### config.mk
export PLATFORM = asap7
export DESIGN_NAME = mmio_uart_tx
export DESIGN_NICKNAME = d
export VERILOG_FILES = /design/src/rtl/mmio_uart_tx.sv
export SDC_FILE = /design/constraint.sdc
export NUM_CORES = 1
export LEC_CHECK = 0
export ABC_AREA = 0
export BUFFER_PORTS_ARGS = -buffer_cell BUFx2_ASAP7_75t_R
export CORE_MARGIN = 3
export CORE_UTILIZATION = 44
export CORNER = TC
export CTS_BUF_LIST = BUFx8_ASAP7_75t_R
export DETAILED_ROUTE_END_ITERATION = 10
export GPL_ROUTABILITY_DRIVEN = 0
export PLACE_DENSITY_LB_ADDON = 0.15
export SLEW_MARGIN = 10
export SYNTH_ARGS = -nofsm -noshare
export SYNTH_HDL_FRONTEND = slang
export SYNTH_SLANG_ARGS = --single-unit
export TNS_END_PERCENT = 30
### constraint.sdc
# times in ps, capacitances in fF
create_clock -name clk -period 490 [get_ports clk]
set_input_delay 49 -clock clk [delete_from_list [all_inputs] [get_ports clk]]
set_output_delay 49 -clock clk [all_outputs]
set_load 5 [all_outputs]
### src/rtl/mmio_uart_tx.sv
// rtl/mmio_uart_tx.sv - memory-mapped 8N1 UART transmitter with TX FIFO and status register
//
// Purpose: a core store to BASE_ADDR queues one byte into a DEPTH-entry FIFO;
// the TX FSM drains the FIFO and serialises each byte as 8N1 on tx. A status
// word (empty/full/active/overflow/count) is readable at BASE_ADDR+4, and a
// store of bit0=1 there clears the sticky overflow flag.
//
// Ports:
//   clk      in   system clock, rising edge
//   rst_n    in   asynchronous active-low reset
//   wr_en    in   store strobe (single cycle)
//   wr_addr  in   store byte address
//   wr_data  in   store data (lane 0 carries the payload)
//   byte_en  in   store byte lanes
//   rd_addr  in   read address, sampled every cycle
//   rd_data  out  registered status read data
//   rd_hit   out  registered, high when rd_data belongs to this block
//   tx       out  serial line, idle high
//   busy     out  FIFO non-empty or FSM not idle
module mmio_uart_tx #(
  parameter logic [31:0] BASE_ADDR    = 32'h1000_0000,
  parameter int          CLKS_PER_BIT = 16,
  parameter int          DEPTH        = 8
) (
  input  logic        clk,
  input  logic        rst_n,
  input  logic        wr_en,
  input  logic [31:0] wr_addr,
  input  logic [31:0] wr_data,
  input  logic [3:0]  byte_en,
  input  logic [31:0] rd_addr,
  output logic [31:0] rd_data,
  output logic        rd_hit,
  output logic        tx,
  output logic        busy
);

  localparam int              AW          = $clog2(DEPTH);
  localparam int              CW          = AW + 1;
  localparam logic [31:0]     STATUS_ADDR = BASE_ADDR + 32'd4;
  localparam logic [15:0]     BIT_LAST    = 16'(CLKS_PER_BIT - 1);
  localparam logic [CW-1:0]   DEPTH_CNT   = CW'(DEPTH);

  typedef enum logic [1:0] {
    S_IDLE  = 2'd0,
    S_START = 2'd1,
    S_DATA  = 2'd2,
    S_STOP  = 2'd3
  } state_e;

  state_e        state_q, state_d;
  logic [15:0]   timer_q, timer_d;
  logic [2:0]    bit_idx_q, bit_idx_d;
  logic [7:0]    shift_q, shift_d;
  logic          tx_q, tx_d;

  logic [7:0]    mem_q [DEPTH];
  logic [AW-1:0] wptr_q, rptr_q;
  logic [CW-1:0] count_q, count_d;
  logic          ovf_q, ovf_d;

  logic [31:0]   rd_data_q;
  logic          rd_hit_q;

  logic          push_req, push_ok, clr_req, pop;
  logic          empty, full, timer_end;
  logic [7:0]    head;
  logic [31:0]   status;

  // Lanes other than lane 0 carry nothing for this block.
  logic          unused_bits;
  assign unused_bits = ^{wr_data[31:8], byte_en[3:1]};

  assign push_req  = wr_en && (wr_addr == BASE_ADDR) && byte_en[0];
  assign clr_req   = wr_en && (wr_addr == STATUS_ADDR) && byte_en[0] && wr_data[0];
  assign empty     = (count_q == '0);
  assign full      = (count_q == DEPTH_CNT);
  // A full FIFO still accepts a push when the FSM frees a slot the same edge.
  assign push_ok   = push_req && (!full || pop);
  assign head      = mem_q[rptr_q];
  assign timer_end = (timer_q == BIT_LAST);

  assign status = {20'b0, 4'(count_q), 4'b0, ovf_q, (state_q != S_IDLE), full, empty};

  always_comb begin
    count_d = count_q;
    if (push_ok && !pop) begin
      count_d = count_q + 1'b1;
    end else if (pop && !push_ok) begin
      count_d = count_q - 1'b1;
    end
  end

  // Set wins over a same-cycle clear.
  always_comb begin
    ovf_d = ovf_q;
    if (clr_req) begin
      ovf_d = 1'b0;
    end
    if (push_req && !push_ok) begin
      ovf_d = 1'b1;
    end
  end

  // tx_d anticipates the next state's line level so tx changes on the same
  // edge as the state transition while still coming straight from a flop.
  always_comb begin
    state_d   = state_q;
    timer_d   = timer_q;
    bit_idx_d = bit_idx_q;
    shift_d   = shift_q;
    tx_d      = tx_q;
    pop       = 1'b0;
    unique case (state_q)
      S_IDLE: begin
        tx_d = 1'b1;
        if (!empty) begin
          pop     = 1'b1;
          shift_d = head;
          timer_d = '0;
          state_d = S_START;
          tx_d    = 1'b0;
        end
      end
      S_START: begin
        if (timer_end) begin
          timer_d   = '0;
          bit_idx_d = '0;
          state_d   = S_DATA;
          tx_d      = shift_q[0];
        end else begin
          timer_d = timer_q + 1'b1;
        end
      end
      S_DATA: begin
        if (timer_end) begin
          timer_d = '0;
          if (bit_idx_q == 3'd7) begin
            state_d = S_STOP;
            tx_d    = 1'b1;
          end else begin
            bit_idx_d = bit_idx_q + 1'b1;
            shift_d   = {1'b0, shift_q[7:1]};
            tx_d      = shift_q[1];
          end
        end else begin
          timer_d = timer_q + 1'b1;
        end
      end
      S_STOP: begin
        if (timer_end) begin
          timer_d = '0;
          if (!empty) begin
            pop     = 1'b1;
            shift_d = head;
            state_d = S_START;
            tx_d    = 1'b0;
          end else begin
            state_d = S_IDLE;
            tx_d    = 1'b1;
          end
        end else begin
          timer_d = timer_q + 1'b1;
        end
      end
      default: begin
        state_d = S_IDLE;
        tx_d    = 1'b1;
      end
    endcase
  end

  always_ff @(posedge clk or negedge rst_n) begin
    if (!rst_n) begin
      state_q   <= S_IDLE;
      timer_q   <= '0;
      bit_idx_q <= '0;
      shift_q   <= '0;
      tx_q      <= 1'b1;
      wptr_q    <= '0;
      rptr_q    <= '0;
      count_q   <= '0;
      ovf_q     <= 1'b0;
      rd_data_q <= '0;
      rd_hit_q  <= 1'b0;
    end else begin
      state_q   <= state_d;
      timer_q   <= timer_d;
      bit_idx_q <= bit_idx_d;
      shift_q   <= shift_d;
      tx_q      <= tx_d;
      count_q   <= count_d;
      ovf_q     <= ovf_d;
      if (push_ok) begin
        wptr_q <= wptr_q + 1'b1;
      end
      if (pop) begin
        rptr_q <= rptr_q + 1'b1;
      end
      rd_hit_q  <= (rd_addr == STATUS_ADDR);
      rd_data_q <= (rd_addr == STATUS_ADDR) ? status : 32'h0;
    end
  end

  // Storage needs no reset: the pointers and count define what is valid.
  always_ff @(posedge clk) begin
    if (push_ok) begin
      mem_q[wptr_q] <= wr_data[7:0];
    end
  end

  assign tx      = tx_q;
  assign busy    = !empty || (state_q != S_IDLE);
  assign rd_data = rd_data_q;
  assign rd_hit  = rd_hit_q;

endmodule

# After elaboration in Yosys (flattened, before gate mapping)
# Memories as Yosys holds them, arrays and structs flattened.
# Index checks and enable logic that the tools add are counted.
# op_classes
n_addsub	6
n_mul	0
div	0
order_cmp	0
n_eq_ne	15
shifts	0
n_mux	35
n_bitwise	0
reduce_logical	27
# ops
cell	count
$eq A32 B29 Y1 const B	3
$mux W16	2
$mux W8	4
$pmux W16 S2	1
$pmux W8 S3	1
$add A16 B1 Y16 const B	1
$eq A16 B4 Y1 const B	1
$mux W1	12
$mux W12	1
$ne A2 B2 Y1 const B	6
$mux W2	5
$add A3 B1 Y3 const B	3
$logic_and A1 B1 Y1	9
$mux W3	3
$mux W4	2
$pmux W2 S4	1
$reduce_and A4 Y1	2
$reduce_bool A2 Y1	4
$pmux W3 S2	1
$reduce_and A5 Y1	1
$add A4 B1 Y4 const B	1
$eq A2 B2 Y1 const B	2
$eq A4 B4 Y1 const B	1
$logic_not A1 Y1	4
other kinds (11)	12
# totals
ff_bits	54
latchBits	0
mem_bits_rw	64
mem_bits_ro	0
input_bits	103
output_inout_bits	35
word_cells	95
n_memories	1
# memory_table
name	words	width	read_ports	rd_clocked_by_memory_dff	wr	line_no	text
mem_q	8	8	1	0	1	57	logic [7:0] mem_q [DEPTH];

# Longest topological paths before layout
# Gate-level depths: netlist (run 1).
# depth
depth_word	10
mapped_depth	10
ltp_nobuf	6

# Worst setup path after synthesis (run 1)
# No wires, ideal clock.
# synth_timing
path_type	register to register
startpoint	reg timer_q[0]
endpoint	mem mem_q[7][7]
setup_time_ps	17.5
arrival_time_ps	343.8
t_required_ps	472.5
setup_slack_ps	128.7
path_stages_with_launch	10
n_path_buf	3
synth_period_minus_slack_ps	361.3
path_cell_list	DFFASRHQNx1 OR4x1 OR5x1 OR3x1 BUFx6f AO211x2 BUFx12f BUFx12f NAND2x2 OA21x2
# synth_via
elab_chain_cells	7
# synth_lines
element	line_no	text
from (decl)	52	logic [15:0] timer_q, timer_d;
from (signal assigned)	188	timer_q <= timer_d;
$eq A16 B4 Y1	81	assign timer_end = (timer_q == BIT_LAST);
$mux W1	151	if (timer_end) begin
$pmux W1 S2	114	unique case (state_q)
$logic_or A1 B1 Y1	79	assign push_ok = push_req && (!full || pop);
$logic_and A1 B1 Y1	79	
$mux W1	207	if (push_ok) begin
$mux W1 (not written as such)	208	mem_q[wptr_q] <= wr_data[7:0];
to (decl)	57	
# Every way passes these cells.

# Worst setup path in the final report (run 1)
# layout_timing
startpoint	reg timer_q[0]
endpoint	mem mem_q[5][7]
# The elaborated chain is that of the path after synthesis.

==> flow_metrics.py, run 1 <==
metrics = {
    "run_status": {
        "status": "finished, final reports clean",
    },
    "timing": {
        "skew_ps": 6.49,
        "setup_tns_ps": 0,
        "rsz0062_at_grt": "false",
        "setup_viol": 0,
        "maxSlewViolCount": 0,
        "fmax_mhz": 2480,
        "relSlewSlack_pct": 59.4,
        "period_share_pct": 82.3,
        "finalHoldViolations": 0,
        "worst_slew_pin_slew_ps": 130,
        "period_minus_slack_ps": 403,
    },
    "critical_path": {
        "worstPathRequired_ps": 541,
        "crit_type": "reg2reg",
        "slowest_stage": "DFFASRHQNx1",
        "critPathCaptureType": "flop",
        "crit_fanout": 16,
        "worstPathCellList": "OR4x1, OR5x1, OR3x1, AO211x2, NAND2x1, OA21x2",
        "reg2reg_slack_ps": 87,
        "startpoint_type": "flop",
        "critical_path_arrival_ps": 454,
        "cpPeakStageDelay_ps": 80,
    },
    "final_layout": {
        "diodes": 0,
        "final_nets": 890,
        "most-common-layout-cells": "BUFx2 (87), NAND2x1 (82), OA21x2 (80)",
        "fin_cells": 901,
        "fillers": 1012,
        "drive_gt1_share_pct": 36.0,
        "layout_commonest_cell": "BUFx2",
        "area_growth_pct": 12.8,
    },
    "grt": {
        "overflow": 0,
        "first_global_vias": 5867,
        "grt_max_degree": 38,
        "grt_usage_pct": 5.73,
        "grt_pass1_wl_mm": 3.04,
    },
    "yosys": {
        "yosys.area_share.simple_pct": 24.5,
        "syn_inst": 669,
        "synth_area_um2": 89.7,
        "async_reset_ff_share_pct": 43.9,
        "syn_area_per_cell_um2": 0.134,
        "synth-xor-area-share_pct": 1.61,
        "synthFlopType": "DFFHQNx1",
        "ys_ff_latch": 114,
        "synth-warning-count": 1,
        "synth_comb_area_leader": "simple AND/OR/NAND/NOR gates",
        "seq_area_frac_synth_pct": 41.9,
        "ys_types": 35,
        "synthAdderAreaFrac_pct": 0,
        "synth_compound_area_share_pct": 23.0,
    },
    "power": {
        "report.power.total_mw": 0.518,
        "power_leakage_nw": 96.2,
        "power_density_nw_per_um2": 5120,
        "ir_drop_mv": 2.17,
    },
    "min_path": {
        "hp-class": "in2async",
    },
    "detailed_routing": {
        "wl_mm": 1.95,
        "firstDrtPassIters": 4,
        "drtIter0Drc": 145,
        "m2_length_um": 711,
        "post-route-drc-count": 0,
        "dr_total_vias": 6214,
        "antenna_left": 0,
        "vias_per_cell": 6.90,
        "dr_wl_m4_um": 239,
        "wl_per_cell_um": 2.17,
        "wl_m3_um": 870,
    },
    "clock_tree": {
        "cts.sinks": 114,
        "clk_pin_slew_ps": 16,
        "root_buffer": "BUFx8",
        "htreeDepth": 4,
        "cts_buffers": 17,
        "cts_tree": "built",
        "clock_latency_ps": 65,
        "cts_setup_buffers": 0,
        "clockBufferDepth": 2,
    },
    "floorplanning": {
        "die_x_um": 20.3,
        "core_area_um2": 196,
        "fp.dieArea_um2": 411,
        "initial_utilization_pct": 45.9,
        "die_y_um": 20.3,
        "pin_count": 138,
        "rows": 51,
    },
    "placement": {
        "placedCellCount": 869,
        "dp_hpwl_mm": 1.44,
        "numPortBuffers": 86,
    },
    "run": {
        "max_cap_violations": 0,
    },
}
==> cell type report <==
cell class	count	area, µm²	share of cell area [%]
multi-input combinational	439	44.1	43.6
tie	74	3.24	3.20
tap	102	2.97	2.94
timing repair buffer	92	6.78	6.70
sequential	114	37.6	37.2
clock inverter	14	1.34	1.33
clock buffer	17	2.97	2.94
inverter	49	2.14	2.12
==> through the flow <==
stage / utilization (%) / instance area [µm²] / setup WS (ps) / hold slack (ps)
floorplan: - / 92.8 / 129 / 22.3
detailed placement: 49.5 / 96.8 / 89.1 / 58.2
CTS: 51.7 / 101 / 89.8 / 5.81
global route: 51.7 / 101 / 74.3 / 5.30
finish: 51.7 / 101 / 86.9 / 5.01
global placement: 49.5 / 96.8 / 89.5 / 58.3
==> final timing paths <==
path / endpoint / cells past startpoint / from
max reg2reg: mem_q[5][7] / 6 / timer_q[0]
min in group clk: mem_q[5][6] / 2 / wr_data[6]
max in group asynchronous: timer_q[2] / 3 / rst_n
max: mem_q[5][7] / 6 / timer_q[0]
min reg2reg: tx / 1 / tx
min: bit_idx_q[0] / 2 / rst_n
==> synthesized netlist by cell type (3+ instances only) <==
cell type | instances | area [µm²]
NAND2x1 | 82 | 7.17
OA21x2 | 80 | 8.16
DFFHQNx1 | 64 | 18.7
AO21x1 | 55 | 4.81
BUFx2 | 52 | 3.79
DFFASRHQNx1 | 50 | 19.0
INVx1 | 49 | 2.14
AND2x2 | 34 | 2.97
NOR2x1 | 29 | 2.54
OR3x1 | 27 | 2.36
OA211x2 | 16 | 1.87
OR2x2 | 16 | 1.40
OR4x1 | 16 | 1.63
OAI21x1 | 13 | 1.52
AND3x1 | 12 | 1.05
OR5x1 | 12 | 1.40
OAI22x1 | 9 | 1.31
AO211x2 | 8 | 1.87
BUFx6f | 8 | 1.17
XNOR2x2 | 8 | 1.28
AND4x1 | 6 | 0.612
AND5x1 | 3 | 0.350
AOI21x1 | 3 | 0.350
==> cell families after synthesis <==
group / Yosys count
other cells: 2
simple gates: 240
xor+xnor: 9
compound gates: 190
flops: 114
buf+inv: 114
==> routing by layer <==
metal	vias up	global-route usage (%)	share of wire [%]
M6	0	0	0
M4	88	3.78	12
M1	2425	-	-
M5	0	2.60	6.8
M2	3394	11.5	36
M7	-	0	0
M3	307	10.4	45
==> registers in the layout (all words and copies together), names as in the netlist <==
| register | flops |
|---|---|
| wptr_q | 3 |
| timer_q | 16 |
| tx | 1 |
| rd_data | 8 |
| ovf_q | 1 |
| rd_hit | 1 |
| bit_idx_q | 3 |
| shift_q | 8 |
| count_q | 4 |
| state_q | 2 |
| mem_q | 64 |
| rptr_q | 3 |
==> where the power goes <==
part           switching (mW)  internal [mW]
registers        0.0000000265          0.230
clock network           0.129          0.133
logic                  0.0166        0.00889
total                   0.146          0.372
==> what timing repair did <==
action                    in CTS  in global routing
resized for setup              0                  0
hold buffers                   1                  0
hold endpoints to repair      13                  0
==> worst max-delay path: cells and delay by family, from the launching register on <==
kind	cells	cell delay, ps
compound gates	2	84
flops	1	80
simple gates	4	214
No activity file was read; power rests on OpenSTA's default activity.
==> run 2: changes to the inputs <==
==> constraint.sdc (replaced) <==
# times in ps, capacitances in fF
create_clock -name clk -period 370 [get_ports clk]
set_input_delay 37 -clock clk [delete_from_list [all_inputs] [get_ports clk]]
set_output_delay 37 -clock clk [all_outputs]
set_load 5 [all_outputs]
==> flow_metrics.py, run 2 (synthesis results as in run 1) <==
metrics = {
    "detailed_routing": {
        "wl_per_cell_um": 2.15,
        "wl_mm": 1.97,
        "drtIter0Drc": 115,
        "dr_total_vias": 6262,
        "vias_per_cell": 6.83,
        "antenna_left": 0,
        "firstDrtPassIters": 4,
        "post-route-drc-count": 0,
    },
    "timing": {
        "period_minus_slack_ps": 356,
        "setup_viol": 0,
        "maxSlewViolCount": 0,
        "rsz0062_at_grt": "false",
        "finalHoldViolations": 0,
        "worst_slew_pin_slew_ps": 238,
        "setup_tns_ps": 0,
        "skew_ps": 5.99,
        "period_share_pct": 96.1,
        "relSlewSlack_pct": 25.6,
        "fmax_mhz": 2810,
    },
    "grt": {
        "overflow": 0,
        "grt_usage_pct": 5.70,
        "grt_max_degree": 51,
        "grt_pass1_wl_mm": 3.03,
        "first_global_vias": 5919,
    },
    "floorplanning": {
        "core_area_um2": 196,
        "die_y_um": 20.3,
        "rows": 51,
        "die_x_um": 20.3,
        "pin_count": 138,
        "initial_utilization_pct": 45.9,
        "fp.dieArea_um2": 411,
    },
    "min_path": {
        "hold_end": "mem_q[4][6]",
        "min-delay-start": "wr_data[6]",
        "whs_path_depth": 2,
        "hp-class": "in2reg",
    },
    "final_layout": {
        "diodes": 0,
        "area_growth_pct": 16.1,
        "layout_commonest_cell": "BUFx2",
        "fillers": 1014,
        "largest_reg_flops": 64,
        "top_regs": "mem_q x64, timer_q x16",
        "drive_gt1_share_pct": 37.4,
        "most-common-layout-cells": "BUFx2 (86), NAND2x1 (82), OA21x2 (80)",
        "top_register": "mem_q",
        "final_nets": 905,
        "stdcell_area_um2": 104,
    },
    "clock_tree": {
        "cts_buffers": 17,
        "postCtsHoldBufs": 0,
        "clockBufferDepth": 2,
        "htreeDepth": 4,
        "cts.sinks": 114,
        "root_buffer": "BUFx8",
        "clk_pin_slew_ps": 19,
        "cts_tree": "built",
        "clock_latency_ps": 66,
    },
    "placement": {
        "dp_hpwl_mm": 1.48,
        "numPortBuffers": 86,
        "placed_area_um2": 98.1,
    },
    "critical_path": {
        "crit_start": "count_q[2]",
        "r2r_start": "timer_q[3]",
        "rr_endpoint": "wptr_q[2]",
        "reg2reg_depth": 7,
        "crit_type": "reg2out",
        "reg2reg_slack_ps": 15,
        "slowest_stage": "DFFASRHQNx1",
        "worstPathRequired_ps": 333,
        "cpPeakStageDelay_ps": 75,
        "critical_path_arrival_ps": 319,
        "startpoint_type": "flop",
        "crit_fanout": 7,
        "critPathTopFamily": "buffers and inverters",
        "worstPathCellList": "AND4x2, BUFx3, AND2x2, INVx1, BUFx2",
        "path_buf_inv": 3,
        "critPathCaptureType": "primary output",
    },
    "power": {
        "power_density_nw_per_um2": 6870,
        "power_leakage_nw": 100,
        "ir_drop_mv": 3.31,
    },
    "run": {
        "max_cap_violations": 0,
    },
    "run_status": {
        "status": "finished, final reports clean",
    },
}
==> run 2: changes by cell type in the layout (fill, tap and decap cells not counted), moves of 2 or more <==
cell          previous run  this run
BUFx3                    5        20
CKINVDCx6p67             0         3
CKINVDCx8                0         2
INVx3                    3         1
==> run 2: cell type report <==
type | count | area, µm² | area share, %
clock buffers | 17 | 2.97 | 2.86
clock inverters | 15 | 2.95 | 2.83
inverters | 49 | 2.14 | 2.06
multi-input cells | 439 | 44.1 | 42.3
flip-flops and latches | 114 | 37.6 | 36.1
well taps | 102 | 2.97 | 2.86
tie cells | 74 | 3.24 | 3.11
repair buffers | 107 | 8.16 | 7.84
==> run 2: worst max path at each step <==
stage	to	slack (ps)	cells after the start
after floorplan	mem_q[7][7]	9	9
after global placement	mem_q[7][3]	18	6
after detailed placement	mem_q[7][5]	14	6
after CTS	busy	2	5
after global routing	busy	2	5
final	busy	14	5
==> run 2: layer usage <==
layer	GRT usage [%]	part of all wire (%)	wire [µm]
M5	2.53	6.7	133
M7	0	0	0
M4	3.64	12	230
M3	10.3	44	875
M6	0	0	0
M2	11.6	37	732
==> run 2: timing repair <==
action                                  CTS  global route
setup buffers                             0             1
endpoints found under the setup margin    0             1
gates resized for setup                   0             1
==> run 2: where the power goes <==
part,total [mW],internal [mW],switching [mW]
Clock,0.377,0.185,0.192
Combinational,0.0338,0.0114,0.0223
Sequential,0.304,0.304,0.00000000798
Total,0.715,0.501,0.214
==> run 2: metrics by stage <==
step / hold slack, ps / utilization (%) / setup WS (ps) / total power, mW / std cells
5_1_grt: 4.94 / 53.3 / 1.79 / 0.733 / 917
2_1_floorplan: 10.3 / - / 8.68 / 0.332 / 741
3_3_place_gp: 58.3 / 50.2 / 17.7 / 0.347 / 884
3_5_place_dp: 59.0 / 50.2 / 14.4 / 0.347 / 884
4_1_cts: 5.74 / 53.2 / 2.16 / 0.719 / 916
6_report: 7.10 / 53.3 / 14.3 / 0.715 / 917
==> run 3: changes to the inputs <==
--- a/config.mk
+++ b/config.mk
@@ -5,8 +5,9 @@
 export SDC_FILE = /design/constraint.sdc
 export NUM_CORES = 1
 export LEC_CHECK = 0
-export ABC_AREA = 0
 export BUFFER_PORTS_ARGS = -buffer_cell BUFx2_ASAP7_75t_R
+export CELL_PAD_IN_SITES_DETAIL_PLACEMENT = 1
+export CELL_PAD_IN_SITES_GLOBAL_PLACEMENT = 1
 export CORE_MARGIN = 3
 export CORE_UTILIZATION = 44
 export CORNER = TC
==> constraint.sdc (replaced) <==
# times in ps, capacitances in fF
create_clock -name clk -period 362 [get_ports clk]
set_input_delay 36.2 -clock clk [delete_from_list [all_inputs] [get_ports clk]]
set_output_delay 36.2 -clock clk [all_outputs]
set_load 5 [all_outputs]
==> flow_metrics.py, run 3 (synthesis results as in run 1) <==
metrics = {
    "floorplanning": {
        "die_y_um": 20.3,
        "die_x_um": 20.3,
        "initial_utilization_pct": 45.9,
        "rows": 51,
        "pin_count": 138,
        "fp.dieArea_um2": 411,
        "core_area_um2": 196,
    },
    "clock_tree": {
        "cts_tree": "built",
        "cts.sinks": 114,
        "clockBufferDepth": 2,
        "cts_buffers": 17,
        "clock_latency_ps": 64,
        "htreeDepth": 4,
        "root_buffer": "BUFx8",
        "clk_pin_slew_ps": 16,
    },
    "detailed_routing": {
        "drtIter0Drc": 131,
        "wl_per_cell_um": 2.29,
        "firstDrtPassIters": 4,
        "post-route-drc-count": 0,
        "dr_total_vias": 6268,
        "vias_per_cell": 6.82,
        "wl_mm": 2.10,
        "antenna_left": 0,
    },
    "grt": {
        "grt_usage_pct": 6.10,
        "m4_usage_pct": 4.20,
        "overflow": 0,
        "first_global_vias": 6138,
        "grt_max_degree": 31,
        "grt_pass1_wl_mm": 3.21,
        "grt-busiest-layer": "M2",
        "use_m2_pct": 12.0,
        "use_m3_pct": 11.0,
    },
    "placement": {
        "numPortBuffers": 86,
        "placed_area_um2": 98.2,
        "dp_hpwl_mm": 1.61,
    },
    "final_layout": {
        "largest_reg_flops": 64,
        "drive_gt1_share_pct": 37.6,
        "layout_commonest_cell": "BUFx2",
        "top_regs": "mem_q x64, timer_q x16",
        "diodes": 0,
        "stdcell_area_um2": 103,
        "most-common-layout-cells": "BUFx2 (87), NAND2x1 (82), OA21x2 (80)",
        "top_register": "mem_q",
        "final_nets": 907,
        "area_growth_pct": 14.7,
    },
    "timing": {
        "period_share_pct": 96.9,
        "setup_tns_ps": 0,
        "rsz0062_at_grt": "false",
        "maxSlewViolCount": 0,
        "finalHoldViolations": 0,
        "period_minus_slack_ps": 351,
        "worst_slew_pin_slew_ps": 125,
        "fmax_mhz": 2850,
        "relSlewSlack_pct": 60.8,
        "skew_ps": 4.76,
        "setup_viol": 0,
    },
    "power": {
        "power_frac_comb_pct": 5.0,
        "power_leakage_nw": 100,
        "p_seq_share_pct": 44.4,
        "ir_drop_mv": 2.32,
        "pwr-share-clk_pct": 50.6,
        "power_density_nw_per_um2": 6820,
        "p_sw_share_pct": 28.2,
        "p_int_mw": 0.504,
        "p_sw_mw": 0.198,
    },
    "critical_path": {
        "cpPeakStageDelay_ps": 64,
        "path_buf_inv": 1,
        "slowest_stage": "DFFASRHQNx1",
        "crit_type": "reg2reg",
        "critPathCaptureType": "flop",
        "startpoint_type": "flop",
        "worstPathCellList": "OR4x1, OR5x1, OR3x1, BUFx6f, AO211x2, NAND2x1, OA21x2",
        "worstPathRequired_ps": 412,
        "crit_fanout": 16,
        "critPathTopFamily": "simple AND/OR/NAND/NOR gates",
        "critical_path_arrival_ps": 401,
    },
    "run_status": {
        "status": "finished, final reports clean",
    },
    "min_path": {
        "hp-class": "in2async",
    },
    "run": {
        "max_cap_violations": 0,
    },
}
## run 3: cell types whose count changed in the layout (fill, tap and decap cells not counted), sizes merged
| cell | change |
|---|---|
| BUF | +2 |
| CKINVDC | -6 |
| INV | +6 |
## run 3: worst register-to-register path: stages (launching register included)
cell and delay [ps]:
DFFASRHQNx1 64, OR4x1 46, OR5x1 55, OR3x1 38
BUFx6f 25, AO211x2 54, NAND2x1 29, OA21x2 25
## run 3: final timing paths
kind,from,endpoint,slack [ps],cells past startpoint
max,timer_q[3],mem_q[2][2],11,7
min,rst_n,shift_q[4],6,2
max reg2reg,timer_q[3],mem_q[2][2],11,7
min reg2reg,tx,tx,58,1
max in group asynchronous,rst_n,wptr_q[2],254,3
min in group clk,wr_data[1],mem_q[4][1],8,2
## run 3: repair_timing
action,in CTS,in global routing
pin swaps,0,1
hold buffers,1,0
gates resized for setup,0,1
setup buffers,1,2
gates cloned,0,0
endpoints found under the hold margin,26,0
endpoints found under the setup margin,1,31
## run 3: through the flow
step | power [mW] | hold slack, ps | setup slack, ps | std cells | utilization (%)
2_1_floorplan | 0.339 | 9.53 | 0.685 | 741 | -
3_3_place_gp | 0.355 | 58.1 | 10.2 | 883 | 50.2
3_5_place_dp | 0.355 | 59.0 | 8.24 | 883 | 50.2
4_1_cts | 0.703 | 6.61 | 0.477 | 917 | 52.5
5_1_grt | 0.719 | 4.48 | 0.157 | 919 | 52.6
6_report | 0.701 | 6.12 | 11.2 | 919 | 52.6
## run 3: layout make-up
| cell class | instances | area [µm²] |
|---|---|---|
| clock buffers | 17 | 2.97 |
| well taps | 102 | 2.97 |
| flip-flops and latches | 114 | 37.6 |
| tie cells | 74 | 3.24 |
| multi-input cells | 439 | 44.1 |
| clock inverters | 15 | 1.37 |
| repair buffers | 109 | 8.44 |
| inverters | 49 | 2.14 |
| fillers | 1361 | 92.7 |
## run 3: metal layers
metal | part of all wire (%) | routed length [µm] | vias to the layer above
M7 | 0 | 0 | -
M6 | 0 | 0 | 0
M5 | 7.1 | 149 | 0
M4 | 12 | 246 | 103
M3 | 44 | 928 | 271
M2 | 37 | 777 | 3434
M1 | - | - | 2460
## run 3: power by group through the flow
stage | sequential (mW) | clock (mW) | combinational [mW]
floorplan | 0.321 | 0 | 0.0183
global placement | 0.321 | 0 | 0.0337
detailed placement | 0.321 | 0 | 0.0342
CTS | 0.312 | 0.357 | 0.0344
global route | 0.311 | 0.371 | 0.0372
finish | 0.312 | 0.355 | 0.0350
